## src/rtl/fetch_sequencer_if.sv

```systemverilog
// Fetch-side bundle: opcode-buffer load handshake, branch redirect and decode output.
// The sequencer holds the master modport; the buffer/decode environment holds the slave modport.
interface fetch_sequencer_if #(
    parameter int ADDRESS_WIDTH = 32,
    parameter int WORD_WIDTH    = 32
);
    // Buffer side: bufStart is a one-cycle request, and bufBusy rises on the following edge.
    // The word is valid on bufOpcode once bufBusy has fallen.
    // Decode side: the head entry transfers on every rising edge where opValid && opReady.
    // opValid never depends on opReady.
    logic [ADDRESS_WIDTH-1:0] bufIp;
    logic                     bufStart;
    logic                     bufBusy;
    logic [WORD_WIDTH-1:0]    bufOpcode;
    logic                     redirect;
    logic [ADDRESS_WIDTH-1:0] redirectTarget;
    logic                     opValid;
    logic [WORD_WIDTH-1:0]    opcode;
    logic [ADDRESS_WIDTH-1:0] opAddress;
    logic                     opReady;
    logic [1:0]               dbgState;

    modport master (
        output bufIp, bufStart, opValid, opcode, opAddress, dbgState,
        input  bufBusy, bufOpcode, redirect, redirectTarget, opReady
    );

    modport slave (
        input  bufIp, bufStart, opValid, opcode, opAddress, dbgState,
        output bufBusy, bufOpcode, redirect, redirectTarget, opReady
    );
endinterface

```

## src/rtl/fetch_sequencer.sv

```systemverilog
// Instruction-fetch sequencer: drives single-outstanding buffer loads, tags returned words
// with their address in a small prefetch queue, and flushes on branch redirect.
module fetch_sequencer #(
    parameter int                       ADDRESS_WIDTH = 32,
    parameter int                       WORD_WIDTH    = 32,
    parameter int                       DEPTH         = 4,
    parameter logic [ADDRESS_WIDTH-1:0] RESET_VECTOR  = '0
) (
    input logic              clk,
    input logic              reset,
    fetch_sequencer_if.master bus
);
    localparam int PTR_W = $clog2(DEPTH);
    localparam int CNT_W = $clog2(DEPTH + 1);
    localparam logic [ADDRESS_WIDTH-1:0] PC_STEP = ADDRESS_WIDTH'(WORD_WIDTH / 8);
    localparam logic [CNT_W-1:0]         FULL    = CNT_W'(DEPTH);

    typedef enum logic [1:0] {
        IDLE  = 2'd0,
        ISSUE = 2'd1,
        ACK   = 2'd2,
        DATA  = 2'd3
    } state_t;

    state_t                   state;
    logic [ADDRESS_WIDTH-1:0] pc;
    logic                     discard;
    logic                     start_q;
    logic [ADDRESS_WIDTH-1:0] ip_q;

    logic [WORD_WIDTH-1:0]    q_op   [DEPTH];
    logic [ADDRESS_WIDTH-1:0] q_addr [DEPTH];
    logic [PTR_W-1:0]         rd_ptr;
    logic [PTR_W-1:0]         wr_ptr;
    logic [CNT_W-1:0]         count;

    logic                     capture;
    logic                     push;
    logic                     pop;
    logic [CNT_W-1:0]         count_next;
    logic [ADDRESS_WIDTH-1:0] pc_after;
    logic [ADDRESS_WIDTH-1:0] pc_next_fetch;

    always_comb begin
        capture    = (state == DATA) && !bus.bufBusy;
        push       = capture && !discard && !bus.redirect;
        pop        = bus.opReady && (count != '0) && !bus.redirect;
        count_next = count;
        if (bus.redirect) begin
            count_next = '0;
        end else begin
            case ({push, pop})
                2'b10:   count_next = count + CNT_W'(1);
                2'b01:   count_next = count - CNT_W'(1);
                default: count_next = count;
            endcase
        end
        // A discarded word was fetched from a stale pc, so pc already holds the new target.
        pc_after      = discard ? pc : pc + PC_STEP;
        pc_next_fetch = bus.redirect ? bus.redirectTarget : pc_after;
    end

    // Queue storage carries no reset; entries are only observable while count is non-zero.
    always_ff @(posedge clk) begin
        if (push) begin
            q_op[wr_ptr]   <= bus.bufOpcode;
            q_addr[wr_ptr] <= pc;
        end
    end

    always_ff @(posedge clk) begin
        if (reset) begin
            rd_ptr <= '0;
            wr_ptr <= '0;
            count  <= '0;
        end else if (bus.redirect) begin
            rd_ptr <= '0;
            wr_ptr <= '0;
            count  <= '0;
        end else begin
            if (push) wr_ptr <= wr_ptr + PTR_W'(1);
            if (pop)  rd_ptr <= rd_ptr + PTR_W'(1);
            count <= count_next;
        end
    end

    always_ff @(posedge clk) begin
        if (reset) begin
            state   <= IDLE;
            pc      <= RESET_VECTOR;
            discard <= 1'b0;
            start_q <= 1'b0;
            ip_q    <= '0;
        end else begin
            start_q <= 1'b0;
            case (state)
                IDLE: begin
                    if (bus.redirect) begin
                        pc      <= bus.redirectTarget;
                        state   <= ISSUE;
                        start_q <= 1'b1;
                        ip_q    <= bus.redirectTarget;
                    end else if (count < FULL) begin
                        state   <= ISSUE;
                        start_q <= 1'b1;
                        ip_q    <= pc;
                    end
                end
                ISSUE: begin
                    // The request has already left, so a redirect here must drop its reply.
                    state <= ACK;
                    if (bus.redirect) begin
                        pc      <= bus.redirectTarget;
                        discard <= 1'b1;
                    end
                end
                ACK: begin
                    if (bus.redirect) begin
                        pc      <= bus.redirectTarget;
                        discard <= 1'b1;
                    end
                    if (bus.bufBusy) state <= DATA;
                end
                DATA: begin
                    if (capture) begin
                        pc      <= pc_next_fetch;
                        discard <= 1'b0;
                        if (count_next < FULL) begin
                            state   <= ISSUE;
                            start_q <= 1'b1;
                            ip_q    <= pc_next_fetch;
                        end else begin
                            state <= IDLE;
                        end
                    end else if (bus.redirect) begin
                        pc      <= bus.redirectTarget;
                        discard <= 1'b1;
                    end
                end
                default: state <= IDLE;
            endcase
        end
    end

    assign bus.bufStart  = start_q;
    assign bus.bufIp     = ip_q;
    assign bus.opValid   = (count != '0);
    assign bus.opcode    = (count != '0) ? q_op[rd_ptr] : '0;
    assign bus.opAddress = (count != '0) ? q_addr[rd_ptr] : '0;
    assign bus.dbgState  = state;
endmodule

```

## src/flat_wrapper.sv

```systemverilog
// flat-port wrapper written by rule: the top's interface ports become plain ports
module fetch_sequencer_flat 
#(
    parameter int                       ADDRESS_WIDTH = 32,
    parameter int                       WORD_WIDTH    = 32,
    parameter int                       DEPTH         = 4,
    parameter logic [ADDRESS_WIDTH-1:0] RESET_VECTOR  = '0
)
  (clk, reset, bus_bufIp, bus_bufStart, bus_opValid, bus_opcode, bus_opAddress, bus_dbgState, bus_bufBusy, bus_bufOpcode, bus_redirect, bus_redirectTarget, bus_opReady);
  fetch_sequencer_if #(.ADDRESS_WIDTH(ADDRESS_WIDTH), .WORD_WIDTH(WORD_WIDTH)) bus_i ();
  input logic clk;
  input logic reset;
  output wire logic [$bits(bus_i.bufIp)-1:0] bus_bufIp;
  output wire logic [$bits(bus_i.bufStart)-1:0] bus_bufStart;
  output wire logic [$bits(bus_i.opValid)-1:0] bus_opValid;
  output wire logic [$bits(bus_i.opcode)-1:0] bus_opcode;
  output wire logic [$bits(bus_i.opAddress)-1:0] bus_opAddress;
  output wire logic [$bits(bus_i.dbgState)-1:0] bus_dbgState;
  input wire logic [$bits(bus_i.bufBusy)-1:0] bus_bufBusy;
  input wire logic [$bits(bus_i.bufOpcode)-1:0] bus_bufOpcode;
  input wire logic [$bits(bus_i.redirect)-1:0] bus_redirect;
  input wire logic [$bits(bus_i.redirectTarget)-1:0] bus_redirectTarget;
  input wire logic [$bits(bus_i.opReady)-1:0] bus_opReady;
  assign bus_bufIp = bus_i.bufIp;
  assign bus_bufStart = bus_i.bufStart;
  assign bus_opValid = bus_i.opValid;
  assign bus_opcode = bus_i.opcode;
  assign bus_opAddress = bus_i.opAddress;
  assign bus_dbgState = bus_i.dbgState;
  assign bus_i.bufBusy = bus_bufBusy;
  assign bus_i.bufOpcode = bus_bufOpcode;
  assign bus_i.redirect = bus_redirect;
  assign bus_i.redirectTarget = bus_redirectTarget;
  assign bus_i.opReady = bus_opReady;
  fetch_sequencer #(.ADDRESS_WIDTH(ADDRESS_WIDTH), .WORD_WIDTH(WORD_WIDTH), .DEPTH(DEPTH), .RESET_VECTOR(RESET_VECTOR)) u_core (.clk(clk), .reset(reset), .bus(bus_i));
endmodule
```

## config.mk

```make
export PLATFORM = asap7
export DESIGN_NAME = fetch_sequencer_flat
export DESIGN_NICKNAME = d
export VERILOG_FILES = /design/src/rtl/fetch_sequencer_if.sv /design/src/rtl/fetch_sequencer.sv /design/src/flat_wrapper.sv
export SDC_FILE = /design/constraint.sdc
export NUM_CORES = 1
export LEC_CHECK = 0
export BUFFER_PORTS_ARGS = -buffer_cell BUFx2_ASAP7_75t_R
export CAP_MARGIN = 20
export CORE_ASPECT_RATIO = 1.5
export CORE_MARGIN = 1.5
export CORE_UTILIZATION = 54
export CORNER = WC
export CTS_CLUSTER_SIZE = 20
export DETAILED_ROUTE_END_ITERATION = 6
export PLACE_DENSITY_LB_ADDON = 0.05
export SYNTH_ARGS = -nofsm -noshare
export SYNTH_HDL_FRONTEND = slang
export SYNTH_SLANG_ARGS = --single-unit
export TNS_END_PERCENT = 5
```

## constraint.sdc

```tcl
# times in ps, capacitances in fF
create_clock -name clk -period 610 [get_ports clk]
set_input_delay 30.5 -clock clk [delete_from_list [all_inputs] [get_ports clk]]
set_output_delay 30.5 -clock clk [all_outputs]
set_load 10 [all_outputs]
```

==> results.ini, run 1 <==
[worst_setup_path]
path_cells=NAND3x1, AND2x4, AND3x1, FAx1, OR4x1, OR3x1, AND4x1, AO21x2, BUFx6f, NOR2x2, AO21x2
startpoint_type=flop
cp_data_required_time_ps=713
cpPeakStageDelay_ps=85
cp_common_cell=AO21x2
crit_path_end_kind=flop
cp_slowest_cell=DFFHQNx1
critPathBufInv=1
path_class=reg -> reg
critPathMaxFanout=14
arrival_ps=699
cp_top_family=simple AND/OR/NAND/NOR gates

[finish]
n_antenna_cell=0
drive_gt1_share_pct=45.7
syn2layout_area_growth_pct=12.9
nFillCells=2454
design_area_um2=276
nets=2293

[global_routing]
grt_pass1_wl_um=7990
grt_use_m4_pct=2.07
m2_usage_pct=23.8
grtUsageTotal_pct=10.3
grt-busiest-layer=M2
grt-ovfl-total=0
use_m3_pct=21.8
grt_pass1_vias=15700
grt_max_degree=67

[placement]
dpl_cell_area_um2=254
gp_congestion=0.549
dp_hpwl_um=3340
io_buffers=168

[timing]
tightest_slew_ps=241
slew_headroom_pct=24.6
finalSetupViolCount=0
maxSlewViolCount=0
fin_crit_ps=595
hold_violations=0
hold_ws_ps=7.67
rsz0062_at_grt=yes
max_freq_mhz=1680
fin_crit_sh_pct=97.6
clock_skew_ps=12.4

[synthesis]
synth_cells=1947
syn_area_per_cell_um2=0.125
yosysSeqAreaShare_pct=39.8
synth.net_count=2017
synthTopCellsByArea=DFFHQNx1, NAND2x1, OA211x2
ys_types=36
yosysWarnings=1
synth_area_um2=244
yosysTopAreaCell=DFFHQNx1
synth_top_area_share_pct=39.8
ys_ff_latch=333

[status]
status=completed

[run]
maxCapViolCount=0

[routing]
post_drt_wl_per_cell_um=2.13
drc=0
via_per_inst=7.09
drt_iter0_markers=319
first_pass_iters=4
num_vias=17200
wl_um=5150
drtAntennaViolNets=0

[cts]
cts_max_path_buffers=3
clock-sinks=333
cts_tree=built
cts_setup_buffers=0
root_buffer=BUFx8
path_clk_slew_ps=24
clk_latency_ps=129
cts_made_buffers=20
h-tree-depth=1

[floorplan]
core_region_area_um2=449
ioPinCount=169
start_util_pct=54.4
die_area_um2=592
die_y_um=29.0
fp-row-count=96
die_x_um=20.4

[min_path]
hold_class=in -> reg

[power_and_ir_drop]
finalPower_mw=1.34
power_density_nw_per_um2=4870
leakage_nw=3750
vdd_ir_drop_max_v=0.00206

## worst paths after layout
kind,start,end,slack (ps),cells after the start
hold reg to reg,u_core.q_addr[0][26],u_core.q_addr[0][26],80,1
hold / removal,bus_redirectTarget[8],u_core.bus.bufIp[8],8,4
setup reg to reg,u_core.count[1],u_core.bus.bufIp[29],15,11
setup / recovery,u_core.count[1],u_core.bus.bufIp[29],15,11
## flip-flops by register name, indices dropped and copies added, names as in the netlist, named ones only
register and count:
u_core.bus.bufIp 32, u_core.discard 1, u_core.pc 32, u_core.wr_ptr 2, u_core.count 3, u_core.rd_ptr 2
u_core.q_op 128, u_core.bus.bufStart 1, u_core.q_addr 128, u_core.bus.dbgState 2
## layout make-up
type / count / area (µm²) / area share, %
multi-input combinational: 1238 / 124 / 44.9
sequential: 333 / 97.1 / 35.2
timing repair buffer: 450 / 34.3 / 12.4
inverter: 180 / 7.92 / 2.87
clock buffer: 27 / 6.87 / 2.49
tap: 192 / 5.60 / 2.03
clock inverter: 1 / 0.0729 / 0.0264
## kinds of logic (layout without fill, tap and decap cells)
logic type	Yosys count	after routing	share of synthesized area [%]
and+or+nand+nor	623	623	22.9
xor gates and xnor gates	49	49	3.25
AOI/OAI and AO/OA	565	565	24.4
adders and majority gates	1	1	0.0836
buffers and inverters	376	658	9.61
DFF	333	333	39.8
## placed cells by master (no fill, tap or decap), types with 2 or more instances in the layout
cell      synthesis  routed
BUFx3            19       9
XOR2x2            5       5
BUFx16f           0      18
NOR2x1           98      98
OAI21x1          24      24
OR4x1            28      28
AO21x1          144     144
OA211x2         156     156
XNOR2x1           6       6
AOI211x1          2       2
AND2x2          144     143
BUFx8             0       3
INVx1           180     178
OR3x1            31      31
AOI21x1          63      63
DFFHQNx1        333     331
INVx3             0       2
AO221x1           5       5
AND3x1           24      24
BUFx2           164     423
XNOR2x2          38      38
OA21x2          160     160
BUFx5             0       9
OR2x2            22      22
NAND2x1         253     252
OR5x1            17      17
AO21x2            8       8
BUFx6f           11      13
## Yosys cell counts, drive strengths merged
cell type	instances
AND2	144
AND3	24
AND4	1
AO21	152
AO22	1
AO221	5
AO32	1
AOI21	63
AOI211	2
AOI221	1
BUF	196
DFFHQN	333
FA	1
INV	180
NAND2	253
NAND3	1
NOR2	99
NOR3	2
OA21	160
OA211	156
OAI21	24
OR2	23
OR3	31
OR4	28
OR5	17
XNOR2	44
XOR2	5
## where the power goes
group	switching [mW]	internal (mW)	leakage, nW
sequential	0.0500	0.619	954
clock	0.169	0.183	147
combinational	0.140	0.177	2650
## worst register-to-register path, stage by stage, from the launching register on
cell and delay [ps]:
DFFHQNx1 85, NAND3x1 42, AND2x4 40, AND3x1 46, FAx1 39, OR4x1 64
OR3x1 45, AND4x1 29, AO21x2 54, BUFx6f 48, NOR2x2 37, AO21x2 44
## metrics by stage
stage          setup slack, ps  util [%]  setup TNS (ps)  instances
3_5_place_dp              17.9      56.5               0       2189
4_1_cts                   11.1      61.4               0       2421
2_1_floorplan            -8.39         -           -52.9       1947
3_3_place_gp              23.6      56.5               0       2189
5_1_grt                  -4.26      61.4           -5.84       2421
6_report                  14.6      61.4               0       2421
## routing by layer
| metal | share of wire [%] | routed length, µm | vias to the layer above |
|---|---|---|---|
| M4 | 7.9 | 408 | 97 |
| M6 | 0 | 0 | 0 |
| M2 | 40 | 2070 | 9373 |
| M1 | - | - | 6915 |
| M7 | 0 | 0 | - |
| M5 | 2.7 | 140 | 0 |
| M3 | 49 | 2540 | 787 |
## timing repair
| item | in CTS | in global routing |
|---|---|---|
| hold buffers | 204 | 0 |
| hold endpoints to repair | 187 | 0 |
| endpoints found under the setup margin | 0 | 21 |
| gates resized for setup | 0 | 2 |
No activity file was read; power rests on OpenSTA's default activity.
==> inputs of run 2 (changes only) <==
--- a/config.mk
+++ b/config.mk
@@ -13,7 +13,7 @@
 export CORNER = WC
 export CTS_CLUSTER_SIZE = 20
 export DETAILED_ROUTE_END_ITERATION = 6
-export PLACE_DENSITY_LB_ADDON = 0.05
+export PLACE_DENSITY = 0.78
 export SYNTH_ARGS = -nofsm -noshare
 export SYNTH_HDL_FRONTEND = slang
 export SYNTH_SLANG_ARGS = --single-unit
==> run 2 against run 1 <==
  * First-iteration DRC count increased by 44%
  * Die area unchanged
  * Combinational power about the same
  * Sequential cell count unchanged
  * Utilization about the same
  * Critical endpoint is now u_core.bus.bufIp[26]
  * Fmax decreased by 0.68%
  * Cell area about the same
  * Critical path depth unchanged
  * Cell count about the same
  * Global-route usage increased by 0.11 points
==> results.ini, run 2 (synthesized netlist as in run 1, its figures left out) <==
[power_and_ir_drop]
power_density_nw_per_um2=4880  ; was 4870 nW/µm²
power_frac_clock_pct=26.2  ; was 26.3%
p_sw_uw=363  ; was 359 µW
p_int_uw=978  ; was 980 µW
swShare_pct=27.0  ; was 26.8%
leakage_nw=3750  ; about the same
comb_power_share_pct=23.8  ; about the same
vdd_ir_drop_max_v=0.00212  ; was 0.00206 V
p_seq_share_pct=49.9  ; about the same

[timing]
hold_ws_ps=6.96  ; was 7.67 ps
max_freq_mhz=1670  ; was 1680 MHz
hold_violations=0  ; unchanged
slew_headroom_pct=25.1  ; was 24.6%
maxSlewViolCount=0  ; unchanged
fin_crit_ps=599  ; was 595 ps
clock_skew_ps=12.0  ; was 12.4 ps
finalSetupViolCount=0  ; unchanged
finalSetupTns_ps=0  ; unchanged
fin_crit_sh_pct=98.3  ; was 97.6%
tightest_slew_ps=240  ; was 241 ps

[global_routing]
grt-ovfl-total=0  ; unchanged
grt_pass1_vias=16500  ; was 15700
use_m3_pct=22.7  ; was 21.8%
m2_usage_pct=23.6  ; was 23.8%
grt_use_m4_pct=2.11  ; was 2.07%
grt_max_degree=82  ; was 67
grt_pass1_wl_um=8210  ; was 7990 µm
grt-busiest-layer=M2  ; unchanged
grtUsageTotal_pct=10.4  ; was 10.3%

[finish]
layout_commonest_cell=BUFx2  ; unchanged
top_regs=u_core.q_addr x128, u_core.q_op x128  ; unchanged
layout_common_cells=BUFx2, DFFHQNx1, NAND2x1, INVx1, OA21x2  ; unchanged
n_antenna_cell=0  ; unchanged
nets=2292  ; was 2293
drive_gt1_share_pct=45.7  ; about the same
syn2layout_area_growth_pct=12.9  ; about the same

[floorplan]
die_y_um=29.0  ; unchanged
ioPinCount=169  ; unchanged
core_region_area_um2=449  ; unchanged
fp-row-count=96  ; unchanged
die_area_um2=592  ; unchanged
start_util_pct=54.4  ; unchanged
die_x_um=20.4  ; unchanged

[worst_setup_path]
startpoint_type=flop  ; unchanged
rr_endpoint=u_core.bus.bufIp[26]  ; was u_core.bus.bufIp[29]
path_class=reg -> reg  ; unchanged
critPathMaxFanout=19  ; was 14
cp_common_cell=AO21x2  ; unchanged
r2r_slack_ps=11  ; was 15 ps
cp_data_required_time_ps=714  ; was 713 ps
path_cells=NAND3x1, AND2x4, AND3x1, FAx1, OR4x1, OR3x1, AND4x1, AO21x2, BUFx12f, NOR2x2, AO21x2  ; was NAND3x1, AND2x4, AND3x1, FAx1, OR4x1, OR3x1, AND4x1, AO21x2, BUFx6f, NOR2x2, AO21x2
cpPeakStageDelay_ps=86  ; was 85 ps
cp_slowest_cell=DFFHQNx1  ; unchanged
crit_path_end_kind=flop  ; unchanged
reg2reg_depth=11  ; unchanged
r2r_start=u_core.count[2]  ; was u_core.count[1]
arrival_ps=703  ; was 699 ps

[cts]
clock-sinks=333  ; unchanged
root_buffer=BUFx8  ; unchanged
path_clk_slew_ps=23  ; was 24 ps
h-tree-depth=1  ; unchanged
cts_made_buffers=20  ; unchanged
cts_tree=built  ; unchanged
clk_latency_ps=128  ; was 129 ps
cts_max_path_buffers=3  ; unchanged

[run]
maxCapViolCount=0  ; unchanged

[min_path]
hold_class=in -> reg  ; unchanged
hold_depth=4  ; unchanged
min_to=u_core.pc[21]  ; was u_core.bus.bufIp[8]
holdCritStartpoint=bus_redirectTarget[21]  ; was bus_redirectTarget[8]

[placement]
dp_hpwl_um=3380  ; was 3340 µm
gp_congestion=0.552  ; was 0.549
io_buffers=168  ; unchanged

[routing]
drc=0  ; unchanged
drtAntennaViolNets=0  ; unchanged
via_per_inst=7.29  ; was 7.09
post_drt_wl_per_cell_um=2.15  ; was 2.13 µm
num_vias=17600  ; was 17200
drt_iter0_markers=460  ; was 319
wl_um=5210  ; was 5150 µm
first_pass_iters=4  ; unchanged

[status]
status=completed  ; unchanged

-- run 2: layout make-up --
| type | instances | area (µm²) |
|---|---|---|
| flip-flops and latches | 333 | 97.1 |
| fillers | 2175 | 174 |
| inverters | 180 | 7.90 |
| clock buffers | 29 | 6.88 |
| well taps | 192 | 5.60 |
| clock inverters | 1 | 0.102 |
| repair buffers | 449 | 34.2 |
| multi-input cells | 1238 | 124 |
-- run 2: what timing repair did --
action | in CTS | in global routing
endpoints found under the setup margin | 1 | 26
hold buffers | 200 | 0
setup buffers | 1 | 3
pin swaps | 0 | 4
resized for setup | 0 | 5
endpoints found under the hold margin | 188 | 0
-- run 2: routing by layer --
layer	share of wire, %	wire length [µm]
M3	51	2640
M7	0	0
M5	2.2	114
M2	37	1930
M6	0	0
M4	10	525
-- run 2: how the worst max path moves through the flow --
stage,to,depth (start not counted),startpoint,slack [ps]
floorplan,u_core.bus.bufIp[18],12,u_core.count[2],-8
global placement,u_core.bus.bufIp[29],11,u_core.count[1],8
detailed placement,u_core.bus.bufIp[29],11,u_core.count[1],1
CTS,u_core.bus.bufIp[29],11,u_core.count[0],12
global route,u_core.bus.bufIp[26],11,u_core.count[2],-1
finish,u_core.bus.bufIp[26],11,u_core.count[2],11
-- run 2: worst max-delay path: cells and delay by family, from the launching register on --
| family | cells | cell delay [ps] |
|---|---|---|
| AND/OR/NAND/NOR | 7 | 301 |
| AO/OA/AOI/OAI | 2 | 95 |
| flip-flops | 1 | 86 |
| adder cells (fa/ha/maj) | 1 | 43 |
| buffers and inverters | 1 | 42 |
-- run 2: stage by stage --
step / setup WS (ps) / area, µm² / instances / utilization, % / power [mW]
2_1_floorplan: -8.39 / 244 / 1947 / - / 0.946
3_3_place_gp: 7.95 / 254 / 2188 / 56.4 / 0.973
3_5_place_dp: 1.40 / 254 / 2188 / 56.4 / 0.978
4_1_cts: 11.5 / 275 / 2419 / 61.3 / 1.34
5_1_grt: -1.18 / 276 / 2422 / 61.4 / 1.38
6_report: 10.6 / 276 / 2422 / 61.4 / 1.34
-- run 2: power groups by stage --
stage	registers, mW	logic (mW)	clock network [mW]
finish	0.671	0.320	0.353
global route	0.674	0.334	0.369
CTS	0.671	0.318	0.354
detailed placement	0.688	0.291	0
global placement	0.686	0.286	0
floorplan	0.681	0.265	0
==> inputs of run 3 (changes only) <==
--- a/config.mk
+++ b/config.mk
@@ -9,11 +9,11 @@
 export CAP_MARGIN = 20
 export CORE_ASPECT_RATIO = 1.5
 export CORE_MARGIN = 1.5
-export CORE_UTILIZATION = 54
+export CORE_UTILIZATION = 45
 export CORNER = WC
 export CTS_CLUSTER_SIZE = 20
 export DETAILED_ROUTE_END_ITERATION = 6
-export PLACE_DENSITY = 0.78
+export PLACE_DENSITY = 0.67
 export SYNTH_ARGS = -nofsm -noshare
 export SYNTH_HDL_FRONTEND = slang
 export SYNTH_SLANG_ARGS = --single-unit
==> run 3 against run 2 <==
  * Cell count is 0.83% higher
  * Largest power group unchanged
  * Clock power hardly changed
  * Die area is 17% higher
  * Via count is 2.2% lower
  * Routed wire length is 2.2% higher
  * Critical path type unchanged
==> results.ini, run 3 (synthesized netlist as in run 1, its figures left out) <==
[status]
status=completed  ; unchanged

[worst_setup_path]
r2r_slack_ps=12  ; was 11 ps
crit_path_end_kind=flop  ; unchanged
arrival_ps=700  ; was 703 ps
cpPeakStageDelay_ps=87  ; was 86 ps
endpoint=u_core.bus.bufIp[17]  ; was u_core.bus.bufIp[26]
critPathMaxFanout=7  ; was 19
path_class=reg -> reg  ; unchanged
critPathBufInv=1  ; unchanged
path_depth=11  ; unchanged
reg2reg_depth=11  ; unchanged
cp_slowest_cell=DFFHQNx1  ; unchanged
path_cells=NAND3x1, AND2x4, AND3x4, FAx1, OR4x1, OR3x1, AND4x1, AO21x2, BUFx2, NAND2x1, OA211x2  ; was NAND3x1, AND2x4, AND3x1, FAx1, OR4x1, OR3x1, AND4x1, AO21x2, BUFx12f, NOR2x2, AO21x2
startpoint=u_core.count[0]  ; was u_core.count[2]
rr_endpoint=u_core.bus.bufIp[17]  ; was u_core.bus.bufIp[26]
startpoint_type=flop  ; unchanged
r2r_start=u_core.count[0]  ; was u_core.count[2]
cp_data_required_time_ps=712  ; was 714 ps
cp_top_family=simple AND/OR/NAND/NOR gates  ; unchanged

[timing]
clock_skew_ps=11.9  ; was 12.0 ps
finalWorstSetupSlack_ps=12.3  ; was 10.6 ps
slew_headroom_pct=17.3  ; was 25.1%
maxSlewViolCount=0  ; unchanged
hold_violations=0  ; unchanged
tightest_slew_ps=265  ; was 240 ps
fin_crit_sh_pct=98.0  ; was 98.3%
max_freq_mhz=1670  ; about the same
finalSetupViolCount=0  ; unchanged
fin_crit_ps=598  ; was 599 ps
rsz0062_at_grt=yes

[power_and_ir_drop]
finalPower_mw=1.34  ; about the same
p_int_uw=979  ; was 978 µW
power_density_nw_per_um2=4860  ; was 4880 nW/µm²
swShare_pct=26.9  ; was 27.0%
vdd_ir_drop_max_v=0.00210  ; was 0.00212 V
p_sw_uw=362  ; was 363 µW
comb_power_share_pct=23.9  ; was 23.8%
power_frac_clock_pct=26.2  ; about the same
p_seq_share_pct=49.9  ; about the same
leakage_nw=3760  ; was 3750 nW

[routing]
drt_iter0_markers=376  ; was 460
drtAntennaViolNets=0  ; unchanged
via_per_inst=7.07  ; was 7.29
num_vias=17300  ; was 17600
first_pass_iters=4  ; unchanged
post_drt_wl_per_cell_um=2.18  ; was 2.15 µm
drc=0  ; unchanged
wl_um=5320  ; was 5210 µm

[finish]
syn2layout_area_growth_pct=13.2  ; was 12.9%
n_antenna_cell=0  ; unchanged
nets=2294  ; was 2292
drive_gt1_share_pct=45.9  ; was 45.7%
top_regs=u_core.q_addr x128, u_core.q_op x128  ; unchanged
layout_common_cells=BUFx2, DFFHQNx1, NAND2x1, INVx1, OA21x2  ; unchanged
final_util_pct=51.3  ; was 61.4%
layout_commonest_cell=BUFx2  ; unchanged

[global_routing]
grt-ovfl-total=0  ; unchanged
grt_max_degree=89  ; was 82
grt_pass1_wl_um=8280  ; was 8210 µm
grtUsageTotal_pct=9.01  ; was 10.4%
grt_pass1_vias=16000  ; was 16500

[run]
maxCapViolCount=0  ; unchanged

[floorplan]
die_x_um=22.0  ; was 20.4 µm
fp-row-count=105  ; was 96
start_util_pct=45.3  ; was 54.4%
ioPinCount=169  ; unchanged
die_area_um2=694  ; was 592 µm²
core_region_area_um2=539  ; was 449 µm²
die_y_um=31.5  ; was 29.0 µm

[cts]
clock-sinks=333  ; unchanged
h-tree-depth=1  ; unchanged
cts_tree=built  ; unchanged
clk_latency_ps=128  ; about the same
path_clk_slew_ps=23  ; about the same
root_buffer=BUFx8  ; unchanged
cts_made_buffers=20  ; unchanged
cts_max_path_buffers=3  ; unchanged

[placement]
gp_congestion=0.538  ; was 0.552
io_buffers=168  ; unchanged
dp_hpwl_um=3490  ; was 3380 µm
pre_cts_ws_ps=17.8  ; was 1.40 ps

[min_path]
hold_class=in -> reg  ; unchanged

run 3: repair_timing:
action	4_1_cts	5_1_grt
setup endpoints to repair	0	44
setup buffers	0	6
hold buffers	192	1
resized for setup	0	9
hold endpoints to repair	188	1
run 3: worst min-delay path by stage:
stage / from / to / slack, ps / depth (start not counted)
2_1_floorplan: bus_bufOpcode[0] / u_core.q_op[0][0] / 43 / 1
3_3_place_gp: bus_bufOpcode[21] / u_core.q_op[0][21] / 76 / 2
4_1_cts: bus_redirectTarget[16] / u_core.bus.bufIp[16] / 0.03 / 5
5_1_grt: bus_redirectTarget[12] / u_core.pc[12] / 0.6 / 4
3_5_place_dp: bus_bufOpcode[4] / u_core.q_op[1][4] / 76 / 2
6_report: bus_redirectTarget[10] / u_core.pc[10] / 7 / 4
run 3: layout make-up:
class	count	area (µm²)
Multi-Input combinational cell	1238	124
Inverter	180	7.93
Tap cell	210	6.12
Clock inverter	1	0.0729
Fill cell	2731	262
Sequential cell	333	97.1
Clock buffer	29	6.88
Timing Repair Buffer	451	34.5
run 3: worst min-delay path: stages:
cell and delay (ps):
BUFx2 24, BUFx2 28, BUFx2 26, OA211x2 46
run 3: layer usage:
metal | routed length (µm) | global-route usage (%)
M2 | 2100 | 20.8
M5 | 75 | 1.10
M6 | 0 | 0
M3 | 2720 | 19.6
M7 | 0 | 0
M4 | 431 | 1.79
run 3: power groups by stage:
stage          Sequential (mW)  Clock, mW  Combinational (mW)
6_report                 0.670      0.352               0.322
5_1_grt                  0.674      0.371               0.337
4_1_cts                  0.671      0.356               0.320
3_5_place_dp             0.687          0               0.291
3_3_place_gp             0.687          0               0.288
2_1_floorplan            0.681          0               0.265
run 3: stage by stage:
stage               instance area [µm²]  hold slack (ps)  instances  setup TNS, ps
floorplan                           244             43.2       1947          -52.9
global placement                    255             75.5       2211              0
detailed placement                  255             75.6       2211              0
CTS                                 276           0.0252       2433              0
global route                        277            0.584       2442          -35.3
finish                              277             7.00       2442              0
